$ cat src/rtl/block_sram_writer.sv
// block_sram_writer: streams one BLOCK_DIM x BLOCK_DIM block of signed samples
// out of a dual-port RAM. Each sample is clipped to 8 bits, and pairs of samples
// are packed into 16-bit words. The words are written to the block's place in a
// planar Y/U/V frame in SRAM. The block position advances after every block and
// walks Y, then U, then V, then wraps back to Y (0,0).
//
// Handshake: WS_start is a one-cycle request and is honoured only in IDLE.
// WS_done is a one-cycle completion pulse. No backpressure exists on either side.
// ram_read_data belongs to the ram_address issued one cycle earlier.
module block_sram_writer #(
  parameter int BLOCK_DIM     = 8,
  parameter int Y_BLOCK_COLS  = 40,
  parameter int UV_BLOCK_COLS = 20,
  parameter int BLOCK_ROWS    = 30,
  parameter int U_BASE        = 38400,
  parameter int V_BASE        = 57600
) (
  input  logic                               CLOCK_50_I,
  input  logic                               Resetn,
  input  logic                               WS_start,
  input  logic                               pos_clear,
  output logic [2*$clog2(BLOCK_DIM)-1:0]     ram_address,
  input  logic [15:0]                        ram_read_data,
  output logic [17:0]                        SRAM_address,
  output logic                               SRAM_we_n,
  output logic [15:0]                        SRAM_write_data,
  output logic                               WS_done,
  output logic                               all_done,
  output logic [2:0]                         o_dbg_state
);

  localparam int LOG_BD = $clog2(BLOCK_DIM);
  localparam int AW     = 2 * LOG_BD;

  localparam logic [2:0] S_WS_IDLE = 3'd0;
  localparam logic [2:0] S_WS_LEAD = 3'd1;
  localparam logic [2:0] S_WS_RUN  = 3'd2;
  localparam logic [2:0] S_WS_TAIL = 3'd3;
  localparam logic [2:0] S_WS_DONE = 3'd4;

  localparam logic [1:0] PL_Y = 2'd0;
  localparam logic [1:0] PL_U = 2'd1;
  localparam logic [1:0] PL_V = 2'd2;

  localparam logic [AW-1:0]     K_LAST = AW'(BLOCK_DIM * BLOCK_DIM - 1);
  localparam logic [LOG_BD-1:0] C_LAST = LOG_BD'(BLOCK_DIM - 1);

  // Words per SRAM row and words per block row for each plane. These values are
  // elaboration-time constants, so the per-cycle path has only adders.
  localparam logic [17:0] Y_ROW_W    = 18'(Y_BLOCK_COLS * BLOCK_DIM / 2);
  localparam logic [17:0] UV_ROW_W   = 18'(UV_BLOCK_COLS * BLOCK_DIM / 2);
  localparam logic [17:0] Y_BLK_ROW  = 18'(Y_BLOCK_COLS * BLOCK_DIM * BLOCK_DIM / 2);
  localparam logic [17:0] UV_BLK_ROW = 18'(UV_BLOCK_COLS * BLOCK_DIM * BLOCK_DIM / 2);
  localparam logic [17:0] BLK_HALF   = 18'(BLOCK_DIM / 2);
  localparam logic [17:0] U_BASE_A   = 18'(U_BASE);
  localparam logic [17:0] V_BASE_A   = 18'(V_BASE);

  localparam logic [15:0] Y_COLS_M1  = 16'(Y_BLOCK_COLS - 1);
  localparam logic [15:0] UV_COLS_M1 = 16'(UV_BLOCK_COLS - 1);
  localparam logic [15:0] ROWS_M1    = 16'(BLOCK_ROWS - 1);

  logic [2:0]        r_state;
  logic [AW-1:0]     r_ram_addr;
  logic [AW-1:0]     r_cap_k;
  logic [7:0]        r_even;
  logic [17:0]       r_row_addr;
  logic [17:0]       r_sram_addr;
  logic              r_we_n;
  logic [15:0]       r_wdata;
  logic              r_ws_done;
  logic              r_all_done;

  // Block position: plane, block column, block row, and two running bases
  // (the start of the current block row and the top-left word of the block).
  logic [1:0]        r_plane;
  logic [15:0]       r_cb;
  logic [15:0]       r_rb;
  logic [17:0]       r_rowblk_base;
  logic [17:0]       r_blk_base;

  logic [7:0]        w_clip;
  logic              w_cap;
  logic [LOG_BD-1:0] w_c;
  logic              w_col_last;
  logic [17:0]       w_row_w;
  logic [17:0]       w_blk_row;
  logic [15:0]       w_cols_m1;
  logic              w_last_col;
  logic              w_last_row;
  logic              w_last_block;

  // Saturate the signed sample into the 0..255 range.
  always_comb begin
    w_clip = ram_read_data[7:0];
    if (ram_read_data[15])
      w_clip = 8'd0;
    else if (|ram_read_data[14:8])
      w_clip = 8'hFF;
  end

  // Every RUN cycle and the TAIL cycle present a valid sample for element r_cap_k.
  assign w_cap        = (r_state == S_WS_RUN) || (r_state == S_WS_TAIL);
  assign w_c          = r_cap_k[LOG_BD-1:0];
  assign w_col_last   = (w_c == C_LAST);
  assign w_row_w      = (r_plane == PL_Y) ? Y_ROW_W   : UV_ROW_W;
  assign w_blk_row    = (r_plane == PL_Y) ? Y_BLK_ROW : UV_BLK_ROW;
  assign w_cols_m1    = (r_plane == PL_Y) ? Y_COLS_M1 : UV_COLS_M1;
  assign w_last_col   = (r_cb == w_cols_m1);
  assign w_last_row   = (r_rb == ROWS_M1);
  assign w_last_block = (r_plane == PL_V) && w_last_col && w_last_row;

  // Sequencer: issue RAM addresses, capture samples, pack pairs, and write to SRAM.
  always_ff @(posedge CLOCK_50_I or negedge Resetn) begin
    if (!Resetn) begin
      r_state     <= S_WS_IDLE;
      r_ram_addr  <= '0;
      r_cap_k     <= '0;
      r_even      <= 8'd0;
      r_row_addr  <= 18'd0;
      r_sram_addr <= 18'd0;
      r_we_n      <= 1'b1;
      r_wdata     <= 16'd0;
      r_ws_done   <= 1'b0;
      r_all_done  <= 1'b0;
    end else begin
      r_we_n     <= 1'b1;
      r_ws_done  <= 1'b0;
      r_all_done <= 1'b0;
      case (r_state)
        S_WS_IDLE: begin
          if (WS_start) begin
            r_ram_addr <= '0;
            r_cap_k    <= '0;
            // A simultaneous pos_clear redirects this block to Y (0,0).
            r_row_addr <= pos_clear ? 18'd0 : r_blk_base;
            r_state    <= S_WS_LEAD;
          end
        end
        S_WS_LEAD: begin
          r_ram_addr <= r_ram_addr + 1'b1;
          r_state    <= S_WS_RUN;
        end
        S_WS_RUN: begin
          if (r_ram_addr == K_LAST)
            r_state <= S_WS_TAIL;
          else
            r_ram_addr <= r_ram_addr + 1'b1;
        end
        S_WS_TAIL: begin
          r_state    <= S_WS_DONE;
          r_ws_done  <= 1'b1;
          r_all_done <= w_last_block;
        end
        S_WS_DONE: begin
          r_state <= S_WS_IDLE;
        end
        default: begin
          r_state <= S_WS_IDLE;
        end
      endcase

      if (w_cap) begin
        r_cap_k <= r_cap_k + 1'b1;
        if (!r_cap_k[0]) begin
          r_even <= w_clip;
        end else begin
          r_we_n      <= 1'b0;
          r_wdata     <= {r_even, w_clip};
          r_sram_addr <= r_row_addr + 18'(w_c >> 1);
          if (w_col_last)
            r_row_addr <= r_row_addr + w_row_w;
        end
      end
    end
  end

  // Position tracker: clear in IDLE, advance column/row/plane as each block retires.
  always_ff @(posedge CLOCK_50_I or negedge Resetn) begin
    if (!Resetn) begin
      r_plane       <= PL_Y;
      r_cb          <= 16'd0;
      r_rb          <= 16'd0;
      r_rowblk_base <= 18'd0;
      r_blk_base    <= 18'd0;
    end else if ((r_state == S_WS_IDLE) && pos_clear) begin
      r_plane       <= PL_Y;
      r_cb          <= 16'd0;
      r_rb          <= 16'd0;
      r_rowblk_base <= 18'd0;
      r_blk_base    <= 18'd0;
    end else if (r_state == S_WS_DONE) begin
      if (!w_last_col) begin
        r_cb       <= r_cb + 16'd1;
        r_blk_base <= r_blk_base + BLK_HALF;
      end else if (!w_last_row) begin
        r_cb          <= 16'd0;
        r_rb          <= r_rb + 16'd1;
        r_rowblk_base <= r_rowblk_base + w_blk_row;
        r_blk_base    <= r_rowblk_base + w_blk_row;
      end else begin
        r_cb <= 16'd0;
        r_rb <= 16'd0;
        case (r_plane)
          PL_Y: begin
            r_plane       <= PL_U;
            r_rowblk_base <= U_BASE_A;
            r_blk_base    <= U_BASE_A;
          end
          PL_U: begin
            r_plane       <= PL_V;
            r_rowblk_base <= V_BASE_A;
            r_blk_base    <= V_BASE_A;
          end
          default: begin
            r_plane       <= PL_Y;
            r_rowblk_base <= 18'd0;
            r_blk_base    <= 18'd0;
          end
        endcase
      end
    end
  end

  assign ram_address     = r_ram_addr;
  assign SRAM_address    = r_sram_addr;
  assign SRAM_we_n       = r_we_n;
  assign SRAM_write_data = r_wdata;
  assign WS_done         = r_ws_done;
  assign all_done        = r_all_done;
  assign o_dbg_state     = r_state;

endmodule
$ cat config.mk
export PLATFORM = ihp-sg13g2
export DESIGN_NAME = block_sram_writer
export DESIGN_NICKNAME = d
export VERILOG_FILES = /design/src/rtl/block_sram_writer.sv
export SDC_FILE = /design/constraint.sdc
export NUM_CORES = 1
export LEC_CHECK = 0
export BUFFER_PORTS_ARGS = -buffer_cell sg13g2_buf_1
export CAP_MARGIN = 20
export CORE_AREA = 18 18 175 194
export CTS_BUF_LIST = sg13g2_buf_4
export CTS_CLUSTER_DIAMETER = 60
export DETAILED_ROUTE_END_ITERATION = 12
export DIE_AREA = 0 0 193 212
export MAX_ROUTING_LAYER = Metal4
export PLACE_DENSITY = 0.75
export REMOVE_ABC_BUFFERS = 1
export SYNTH_ARGS = -nofsm -noshare
export SYNTH_HDL_FRONTEND = slang
export SYNTH_SLANG_ARGS = --single-unit
$ cat constraint.sdc
create_clock -name CLOCK_50_I -period 1.61 [get_ports CLOCK_50_I]
set_clock_uncertainty 0.05 [all_clocks]
set_input_delay 0.322 -clock CLOCK_50_I [delete_from_list [all_inputs] [get_ports CLOCK_50_I]]
set_output_delay 0.322 -clock CLOCK_50_I [all_outputs]
set_load 0.005 [all_outputs]
==> key figures, run 1 <==
Die
  • Die area: 40,900 sq um
  • Num rows: 46
  • Initial Utilization: 0.539
  • # IOs: 66
  • Tapcell count: 0
  • Die width: 193 um
  • Die Height: around 210 um
  • Core box area: around 27,000 sq um

Synthesis
  • Mapped Area: 14,700 sq um
  • #FFs+latches synth: 145
  • Synth warnings: 1
  • Synthesized area per cell: 16.0 sq um
  • Synth cell types: 35
  • Ys flop type: dfrbpq_1
  • Post-synthesis sequential area ratio: 0.484
  • Cells after Synth: 916

Power and ir drop
  • Total power draw: 11.3 mW
  • Power Dens Cells: 690 nW/um^2
  • Leak: 756 nW
  • Peak VDD IR: 0.0113 V

Status
  • Status: complete, but fails checks
  • Failing checks: max-fanout violations

Critical path
  • Worst path cell trace: buf_1 -> nor4_1 -> nand2_1 -> or3_2 -> buf_4 -> a21oi_2 -> buf_2 -> buf_1 -> nor2_1
  • CP Capture Type: flip-flop
  • Critical path class: reg2reg
  • Worst path max stage delay: 230 ps
  • Reg2reg end: r_cb[5]
  • R2R setup slack: ~110 ps
  • Worst path slowest cell: or3_2
  • Cell mode on critical path: buf_1
  • Arrival time at the worst endpoint: 1730 ps
  • CP Max Fanout: 8
  • Reg2reg start: r_cb[12]
  • R2R depth: 9
  • CP bufs+invs: 4
  • CP required: 1840 ps
  • Critical path startpoint category: flip-flop
  • CP delay by family, top: simple AND/OR/NAND/NOR gates

Global route
  • Total track usage: 0.122
  • Pin count of the biggest net entering global routing: 17
  • Vias in the first global route: roughly 6,800
  • Initial antenna violation count: 0
  • First-pass GRT wire length: between 40,000 and 50,000 um
  • Overflow after GRT: 0

Timing
  • Tmin final: 1500 ps
  • Worst-margin pin slew: 343 ps
  • Slew Viols, Final: 0
  • Final setup vio count: 0
  • Fmax: approximately 670 MHz
  • Max-fanout violation count: 1
  • Setup total negative slack: 0 ps
  • Worst rel slew slack: 0.863
  • Crit share post-route: 0.929
  • Hold Violations, Final: 0

Routing
  • 1st-iter DRT viols: 389
  • Final wirelength: 26,800 um
  • Via-to-Cell Ratio: 6.30
  • Drt drc: 0
  • Metal2 Wirelength: roughly 15,000 um
  • Antenna viol nets, final: 0
  • WL Metal3: about 11,000 um
  • First-pass DRT Iterations: 4
  • Wire per inst: around 24 um
  • Via count: between 6,000 and 7,000
  • Metal4 WL: approximately 1200 um

Hold path
  • Worst min path class: in2async

Clock network
  • CTS tree: done
  • Post-CTS Hold Buffers: 0
  • CTS Sinks: 145
  • H-tree depth: 5
  • Clock Latency Late Sink: 390 ps
  • Clk slew on worst S/H paths: 40 ps
  • Max Root-Sink Buffers: 3
  • CTS Root Cell: buf_4
  • Num CTS Buffers: 49

Job
  • Max cap viols: 0

Finish
  • Number of non-filler instances in the completed layout: 1,102
  • Filler cells: 1,450
  • Multi-input combinational cell area: 6560 sq um
  • Final core utilization: 0.600
  • Commonest non-fill, non-tap cell in the layout: buf_1
  • Register area: ~7100 sq um
  • Share of layout cells above drive strength 1: 0.0971
  • Antenna cells: 0
  • Nets: 1,109
  • Most frequent cells in the layout: buf_1, dfrbpq_1, o21ai_1, nand2_1, buf_4
  • Layout area overhead: 11.4%

Placement
  • Buffers on Ports: 65
  • Final GP Congestion: 0.533
  • Post-DP HPWL: 20,300 um
  • Dpl cells: 1,028
==> per-stage QoR <==
| step | hold WS, ps | cell area (sq um) | setup WS (ps) |
|---|---|---|---|
| 6_report | 162 | 16300 | 114 |
| 5_1_grt | 128 | 16300 | -11.6 |
| 4_1_cts | 145 | 16200 | 2.67 |
| 3_5_place_dp | 219 | 15400 | -5.24 |
| 3_3_place_gp | 216 | 15400 | 24.6 |
| 2_1_floorplan | 206 | 13800 | -927 |
==> repair_timing <==
item,CTS,global route
hold endpoints to repair,0,0
setup endpoints to repair,8,53
setup buffers,0,10
pin swaps,1,6
gates resized for setup,0,17
==> worst register-to-register path: stages, from the launching register on <==
cell and delay, ps:
dfrbpq_1 190, buf_1 110, nor4_1 170, nand2_1 130, or3_2 230, buf_4 120, a21oi_2 140, buf_2 130
buf_1 90, nor2_1 40
==> registers in the layout (all words and copies together) (netlist names) <==
name	flops
r_row_addr	18
SRAM_address	18
r_rb	16
all_done	1
r_blk_base	18
r_cb	16
SRAM_we_n	1
r_rowblk_base	18
r_even	8
ram_address	6
r_cap_k	3
r_plane	2
WS_done	1
o_dbg_state	3
SRAM_write_data	16
==> final cells by class <==
type	count	area share
clock buffers	49	0.0435
clock inverters	15	0.00500
inverters	40	0.0133
multi-input cells	646	0.402
flip-flops and latches	145	0.435
repair buffers	207	0.101
==> power by group <==
group | total (mW) | switching [mW] | internal [mW]
Clock | 2.08 | 0.943 | 1.14
Sequential | 6.49 | 0.451 | 6.04
Combinational | 2.70 | 1.53 | 1.16
Total | 11.3 | 2.93 | 8.34
==> Yosys cell counts, types with 20 or more instances <==
| cell type | instances | share of area |
|---|---|---|
| a21oi_1 | 52 | 0.032 |
| buf_1 | 42 | 0.021 |
| buf_2 | 28 | 0.017 |
| dfrbpq_1 | 145 | 0.48 |
| inv_1 | 40 | 0.015 |
| mux2_1 | 32 | 0.040 |
| nand2_1 | 109 | 0.054 |
| nand3_1 | 34 | 0.021 |
| nand4_1 | 22 | 0.016 |
| nor2_1 | 57 | 0.028 |
| nor3_1 | 33 | 0.020 |
| nor4_1 | 20 | 0.015 |
| o21ai_1 | 114 | 0.071 |
| xnor2_1 | 25 | 0.025 |
==> kinds of logic after synthesis <==
family / after synthesis / share of synthesized area
xor+xnor: 41 / 0.0406
simple gates: 369 / 0.228
mux: 33 / 0.0410
buf+inv: 125 / 0.0715
compound gates: 203 / 0.134
flops: 145 / 0.484
==> worst max path at each step <==
| stage | startpoint | end | slack, ps | cells after the start |
|---|---|---|---|---|
| after floorplan | o_dbg_state[2] | r_row_addr[17] | -930 | 5 |
| after global placement | r_cb[8] | r_rb[2] | 20 | 10 |
| after detailed placement | r_cb[8] | r_rb[2] | -5 | 10 |
| after CTS | r_cb[8] | r_rb[2] | 3 | 10 |
| after global routing | r_cb[8] | r_rb[8] | -10 | 9 |
| final | r_cb[12] | r_cb[5] | 110 | 9 |
==> layer usage <==
layer | global-route usage | part of all wire
Metal3 | 0.126 | 0.39
Metal2 | 0.237 | 0.56
Metal4 | 0.00354 | 0.047
Metal5 | - | 0
(Power assumes the default switching activity.)
==> inputs of run 2 (changes only) <==
- CORE_AREA: 18 18 175 194 -> 18 18 202 223
- DIE_AREA: 0 0 193 212 -> 0 0 220 241
- PLACE_DENSITY: 0.75 -> not set
==> key figures, run 2 (synthesis gave the netlist of run 1 again) <==
Status
  • Status: complete, but fails checks
  • Failing checks: max-fanout violations

Clock network
  • CTS tree: done
  • Num CTS Buffers: 49 (unchanged)
  • Clock Latency Late Sink: 390 ps (about the same)
  • Max Root-Sink Buffers: 3 (unchanged)
  • Clk slew on worst S/H paths: 40 ps (about the same)
  • H-tree depth: 5 (unchanged)
  • CTS Root Cell: buf_4
  • CTS Sinks: 145 (unchanged)

Placement
  • Post-DP HPWL: 21,000 um (+3.4%)
  • DP Worst Slack: -15.5 ps (-10.2 ps)
  • Final GP Congestion: 0.536 (+0.47%)
  • Buffers on Ports: 65 (unchanged)

Finish
  • Multi-input combinational cell area: 6560 sq um (about the same)
  • Nets: 1,123 (+1.3%)
  • Share of layout cells above drive strength 1: 0.0950 (-0.00211)
  • Commonest non-fill, non-tap cell in the layout: buf_1
  • Most frequent cells in the layout: buf_1, dfrbpq_1, o21ai_1, nand2_1
  • Final core utilization: 0.448 (-0.153)
  • Layout area overhead: 12.1%
  • Filler cells: 2,250 (+55%)
  • Antenna cells: 0 (unchanged)
  • Register area: 7100 sq um (about the same)

Timing
  • Tmin final: 1530 ps (+30.5 ps)
  • WHS: 179 ps (+17.6 ps)
  • Max-fanout violation count: 1 (unchanged)
  • Fin worst setup slack: 83.3 ps (-30.5 ps)
  • Fmax: 655 MHz (-2.0%)
  • Hold Violations, Final: 0 (unchanged)
  • Crit share post-route: 0.948 (+0.0190)
  • Final setup vio count: 0 (unchanged)
  • Setup total negative slack: 0 ps (unchanged)
  • Worst rel slew slack: 0.870 (+0.00638)
  • Slew Viols, Final: 0 (unchanged)
  • Worst-margin pin slew: 327 ps (-16.0 ps)

Routing
  • Final wirelength: 27,500 um (+2.8%)
  • 1st-iter DRT viols: 294 (-24%)
  • First-pass DRT Iterations: 4 (unchanged)
  • Metal4 WL: 1040 um (-17%)
  • WL Metal3: 11,700 um (+11%)
  • Wire per inst: 24.7 um (+1.5%)
  • Drt drc: 0 (unchanged)
  • Via-to-Cell Ratio: 6.24 (-0.97%)
  • Via count: 6,962 (+0.29%)
  • Antenna viol nets, final: 0 (unchanged)
  • Metal2 Wirelength: 14,700 um (-1.6%)

Power and ir drop
  • Power Dens Cells: 688 nW/um^2 (-0.31%)
  • Leak: 1330 nW (+76%)
  • Total power draw: 11.3 mW (+0.35%)
  • Peak VDD IR: 0.0116 V (+2.4%)

Critical path
  • Critical path startpoint category: flip-flop
  • CP required: 1820 ps (-20 ps)
  • Reg2reg end: r_rowblk_base[7]
  • CP Max Fanout: 6 (-2)
  • R2R depth: 8 (-1)
  • CP Capture Type: flip-flop
  • Critical path class: reg2reg
  • Arrival time at the worst endpoint: 1730 ps (about the same)
  • Worst Setup EP: r_rowblk_base[7]
  • R2R setup slack: 80 ps (-30 ps)
  • Worst setup path startpoint: r_cb[8]
  • Reg2reg start: r_cb[8]

Global route
  • Total track usage: 0.0952 (-0.0270)
  • Vias in the first global route: 7,037 (+3.9%)
  • Initial antenna violation count: 0 (unchanged)
  • Overflow after GRT: 0 (unchanged)
  • First-pass GRT wire length: 44,000 um (+2.2%)
  • Pin count of the biggest net entering global routing: 17 (unchanged)

Die
  • Die width: 220 um (+14%)
  • Core box area: 36,700 sq um (+35%)
  • Initial Utilization: 0.399 (-0.140)
  • # IOs: 66 (unchanged)
  • Tapcell count: 0 (unchanged)
  • Die Height: 241 um (+14%)
  • Num rows: 53 (+15%)
  • Die area: 53,000 sq um (+30%)

Hold path
  • Worst min path class: in2reg
  • Hold Path Origin: ram_read_data[0]

Job
  • Max cap viols: 0 (unchanged)
## run 2: changes by cell type in the layout (fill, tap and decap cells not counted), sizes merged
cell and change:
buf +14
## run 2: worst max-delay path: stages (launching register included)
cell,delay (ps)
dfrbpq_1,210
buf_1,110
nor4_2,140
nand4_1,210
or3_2,260
buf_1,90
a21oi_2,120
nand4_1,150
o21ai_1,70
## run 2: metrics by stage
step,instances,instance area [sq um]
6_report,1116,16400
2_1_floorplan,831,13800
3_5_place_dp,1045,15500
5_1_grt,1116,16400
3_3_place_gp,1045,15500
4_1_cts,1110,16300
## run 2: cell type report
cell class                      instances  share of cell area
Clock inverter                         15             0.00497
Multi-Input combinational cell        646               0.399
Inverter                               40              0.0132
Sequential cell                       145               0.432
Clock buffer                           49              0.0433
Timing Repair Buffer                  221               0.108
## run 2: what timing repair did
action	4_1_cts	5_1_grt
pin swaps	0	5
setup buffers	1	6
resized for setup	0	10
endpoints found under the setup margin	2	51
hold buffers	0	0
## run 2: worst min path at each step
stage / end / cells after the start
2_1_floorplan: r_rowblk_base[0] / 2
3_3_place_gp: r_rowblk_base[1] / 2
3_5_place_dp: r_rowblk_base[1] / 2
4_1_cts: SRAM_write_data[0] / 4
5_1_grt: SRAM_write_data[0] / 4
6_report: SRAM_write_data[0] / 4
## run 2: per-layer routing
layer   vias to the layer above  GRT usage  share of wire
Metal1                     3663          -              -
Metal2                     3115      0.175           0.54
Metal3                      184      0.107           0.43
Metal4                        0   0.000412          0.038
Metal5                        -          -              0
## run 2: report_power, final
group | switching [mW] | internal [mW]
logic | 1.57 | 1.18
clock network | 0.955 | 1.14
registers | 0.425 | 6.04
total | 2.95 | 8.36
==> inputs of run 3 (changes only) <==
- RECOVER_POWER: not set -> 25
==> key figures, run 3 (synthesis gave the netlist of run 1 again) <==
Clock network
  • Clk slew on worst S/H paths: 40 ps (about the same)
  • CTS Sinks: 145 (unchanged)
  • Clock Latency Late Sink: 390 ps (about the same)
  • Num CTS Buffers: 49 (unchanged)
  • CTS Root Cell: buf_4
  • CTS tree: done
  • Max Root-Sink Buffers: 3 (unchanged)
  • H-tree depth: 5 (unchanged)

Critical path
  • Worst Setup EP: r_rowblk_base[7]
  • R2R setup slack: 80 ps (about the same)
  • CP Max Fanout: 6 (unchanged)
  • Worst setup path startpoint: r_cb[8]
  • CP Capture Type: flip-flop
  • CP required: 1820 ps (about the same)
  • Reg2reg end: r_rowblk_base[7]
  • Reg2reg start: r_cb[8]
  • Critical path class: reg2reg
  • R2R depth: 8 (unchanged)
  • Arrival time at the worst endpoint: 1740 ps (about the same)
  • Critical path startpoint category: flip-flop

Global route
  • First-pass GRT wire length: 44,000 um (unchanged)
  • Overflow after GRT: 0 (unchanged)
  • Initial antenna violation count: 0 (unchanged)
  • Vias in the first global route: 7,037 (unchanged)
  • Total track usage: 0.0952 (unchanged)
  • Pin count of the biggest net entering global routing: 17 (unchanged)

Timing
  • Slew Viols, Final: 0 (unchanged)
  • Crit share post-route: 0.953 (+0.00450)
  • Tmin final: 1530 ps (+7.25 ps)
  • Max-fanout violation count: 1 (unchanged)
  • Worst-margin pin slew: 327 ps (-0.0770 ps)
  • Worst rel slew slack: 0.870 (about the same)
  • Fmax: 652 MHz (-0.47%)
  • Final setup vio count: 0 (unchanged)
  • Hold Violations, Final: 0 (unchanged)
  • Setup total negative slack: 0 ps (unchanged)

Power and ir drop
  • Peak VDD IR: 0.0116 V (about the same)
  • Leak: 1330 nW (+0.19%)
  • Power Dens Cells: 691 nW/um^2 (+0.45%)
  • Total power draw: 11.3 mW (about the same)

Routing
  • Drt drc: 0 (unchanged)
  • Wire per inst: 24.7 um (about the same)
  • Via-to-Cell Ratio: 6.24 (unchanged)
  • 1st-iter DRT viols: 294 (unchanged)
  • Via count: 6,962 (unchanged)
  • Antenna viol nets, final: 0 (unchanged)
  • Metal2 Wirelength: 14,800 um (+0.26%)
  • WL Metal3: 11,700 um (about the same)
  • Final wirelength: 27,500 um (about the same)
  • First-pass DRT Iterations: 4 (unchanged)
  • Metal4 WL: 1010 um (-2.9%)

Status
  • Status: complete, but fails checks
  • Failing checks: max-fanout violations

Finish
  • Nets: 1,123 (unchanged)
  • Antenna cells: 0 (unchanged)
  • Share of layout cells above drive strength 1: 0.0860 (-0.00896)
  • Commonest non-fill, non-tap cell in the layout: buf_1
  • Number of non-filler instances in the completed layout: 1,116 (unchanged)
  • Most frequent cells in the layout: buf_1, dfrbpq_1, o21ai_1, nand2_1, nor2_1
  • Layout area overhead: 11.5%

Die
  • # IOs: 66 (unchanged)
  • Initial Utilization: 0.399 (unchanged)
  • Die Height: 241 um (unchanged)
  • Num rows: 53 (unchanged)
  • Die width: 220 um (unchanged)
  • Core box area: 36,700 sq um (unchanged)
  • Die area: 53,000 sq um (unchanged)
  • Tapcell count: 0 (unchanged)

Hold path
  • Worst min path class: in2reg
  • Hold Path Origin: ram_read_data[0]

Placement
  • Post-DP HPWL: 21,000 um (unchanged)
  • Final GP Congestion: 0.536 (unchanged)
  • Dpl cells: 1,045 (unchanged)
  • Buffers on Ports: 65 (unchanged)

Job
  • Max cap viols: 0 (unchanged)
## run 3: changes by cell type in the layout (fill, tap and decap cells not counted)
cell   delta
buf_1    +10
buf_2     -4
buf_4     -2
buf_8     -4
## run 3: worst min-delay path by stage
stage	endpoint	slack (ps)	cells past startpoint
final	SRAM_write_data[0]	180	4
after CTS	SRAM_write_data[0]	150	4
after global routing	SRAM_write_data[0]	160	4
after floorplan	r_rowblk_base[0]	210	2
after global placement	r_rowblk_base[1]	220	2
after detailed placement	r_rowblk_base[1]	220	2
## run 3: metrics by stage
stage	worst slack [ps]	util	hold WS, ps	instance area, sq um
after floorplan	-927	-	206	13800
after global placement	29.2	0.423	218	15500
after detailed placement	-15.5	0.423	220	15500
after CTS	30.6	0.445	153	16300
after global routing	-36.1	0.445	155	16400
final	76.1	0.445	181	16400
## run 3: worst max-delay path: stages, from the launching register on
cell and delay, ps:
dfrbpq_1 210, buf_1 110, nor4_2 140, nand4_1 210, or3_2 260, buf_1 90, a21oi_2 120, nand4_1 150
o21ai_1 70
## run 3: area by class of cell
| cell class | count | area (sq um) |
|---|---|---|
| clock buffers | 49 | 711 |
| inverters | 40 | 218 |
| fillers | 2257 | 20400 |
| clock inverters | 15 | 81.6 |
| multi-input cells | 646 | 6560 |
| flip-flops and latches | 145 | 7100 |
| repair buffers | 221 | 1680 |
## run 3: repair_timing
| action | 4_1_cts | 5_1_grt |
|---|---|---|
| setup endpoints to repair | 2 | 51 |
| resized for setup | 0 | 10 |
| setup buffers | 1 | 6 |
| pin swaps | 0 | 5 |
| hold buffers | 0 | 0 |
## run 3: power by group
| group | total (mW) | switching (mW) | internal, mW |
|---|---|---|---|
| sequential | 6.47 | 0.427 | 6.04 |
| clock | 2.10 | 0.957 | 1.14 |
| combinational | 2.74 | 1.57 | 1.17 |
| total | 11.3 | 2.95 | 8.35 |
## run 3: metal layers
metal / global-route usage / share of wire / up-vias
Metal2: 0.175 / 0.54 / 3120
Metal1: - / - / 3663
Metal5: - / 0 / -
Metal4: 0.000412 / 0.037 / 0
Metal3: 0.107 / 0.43 / 179
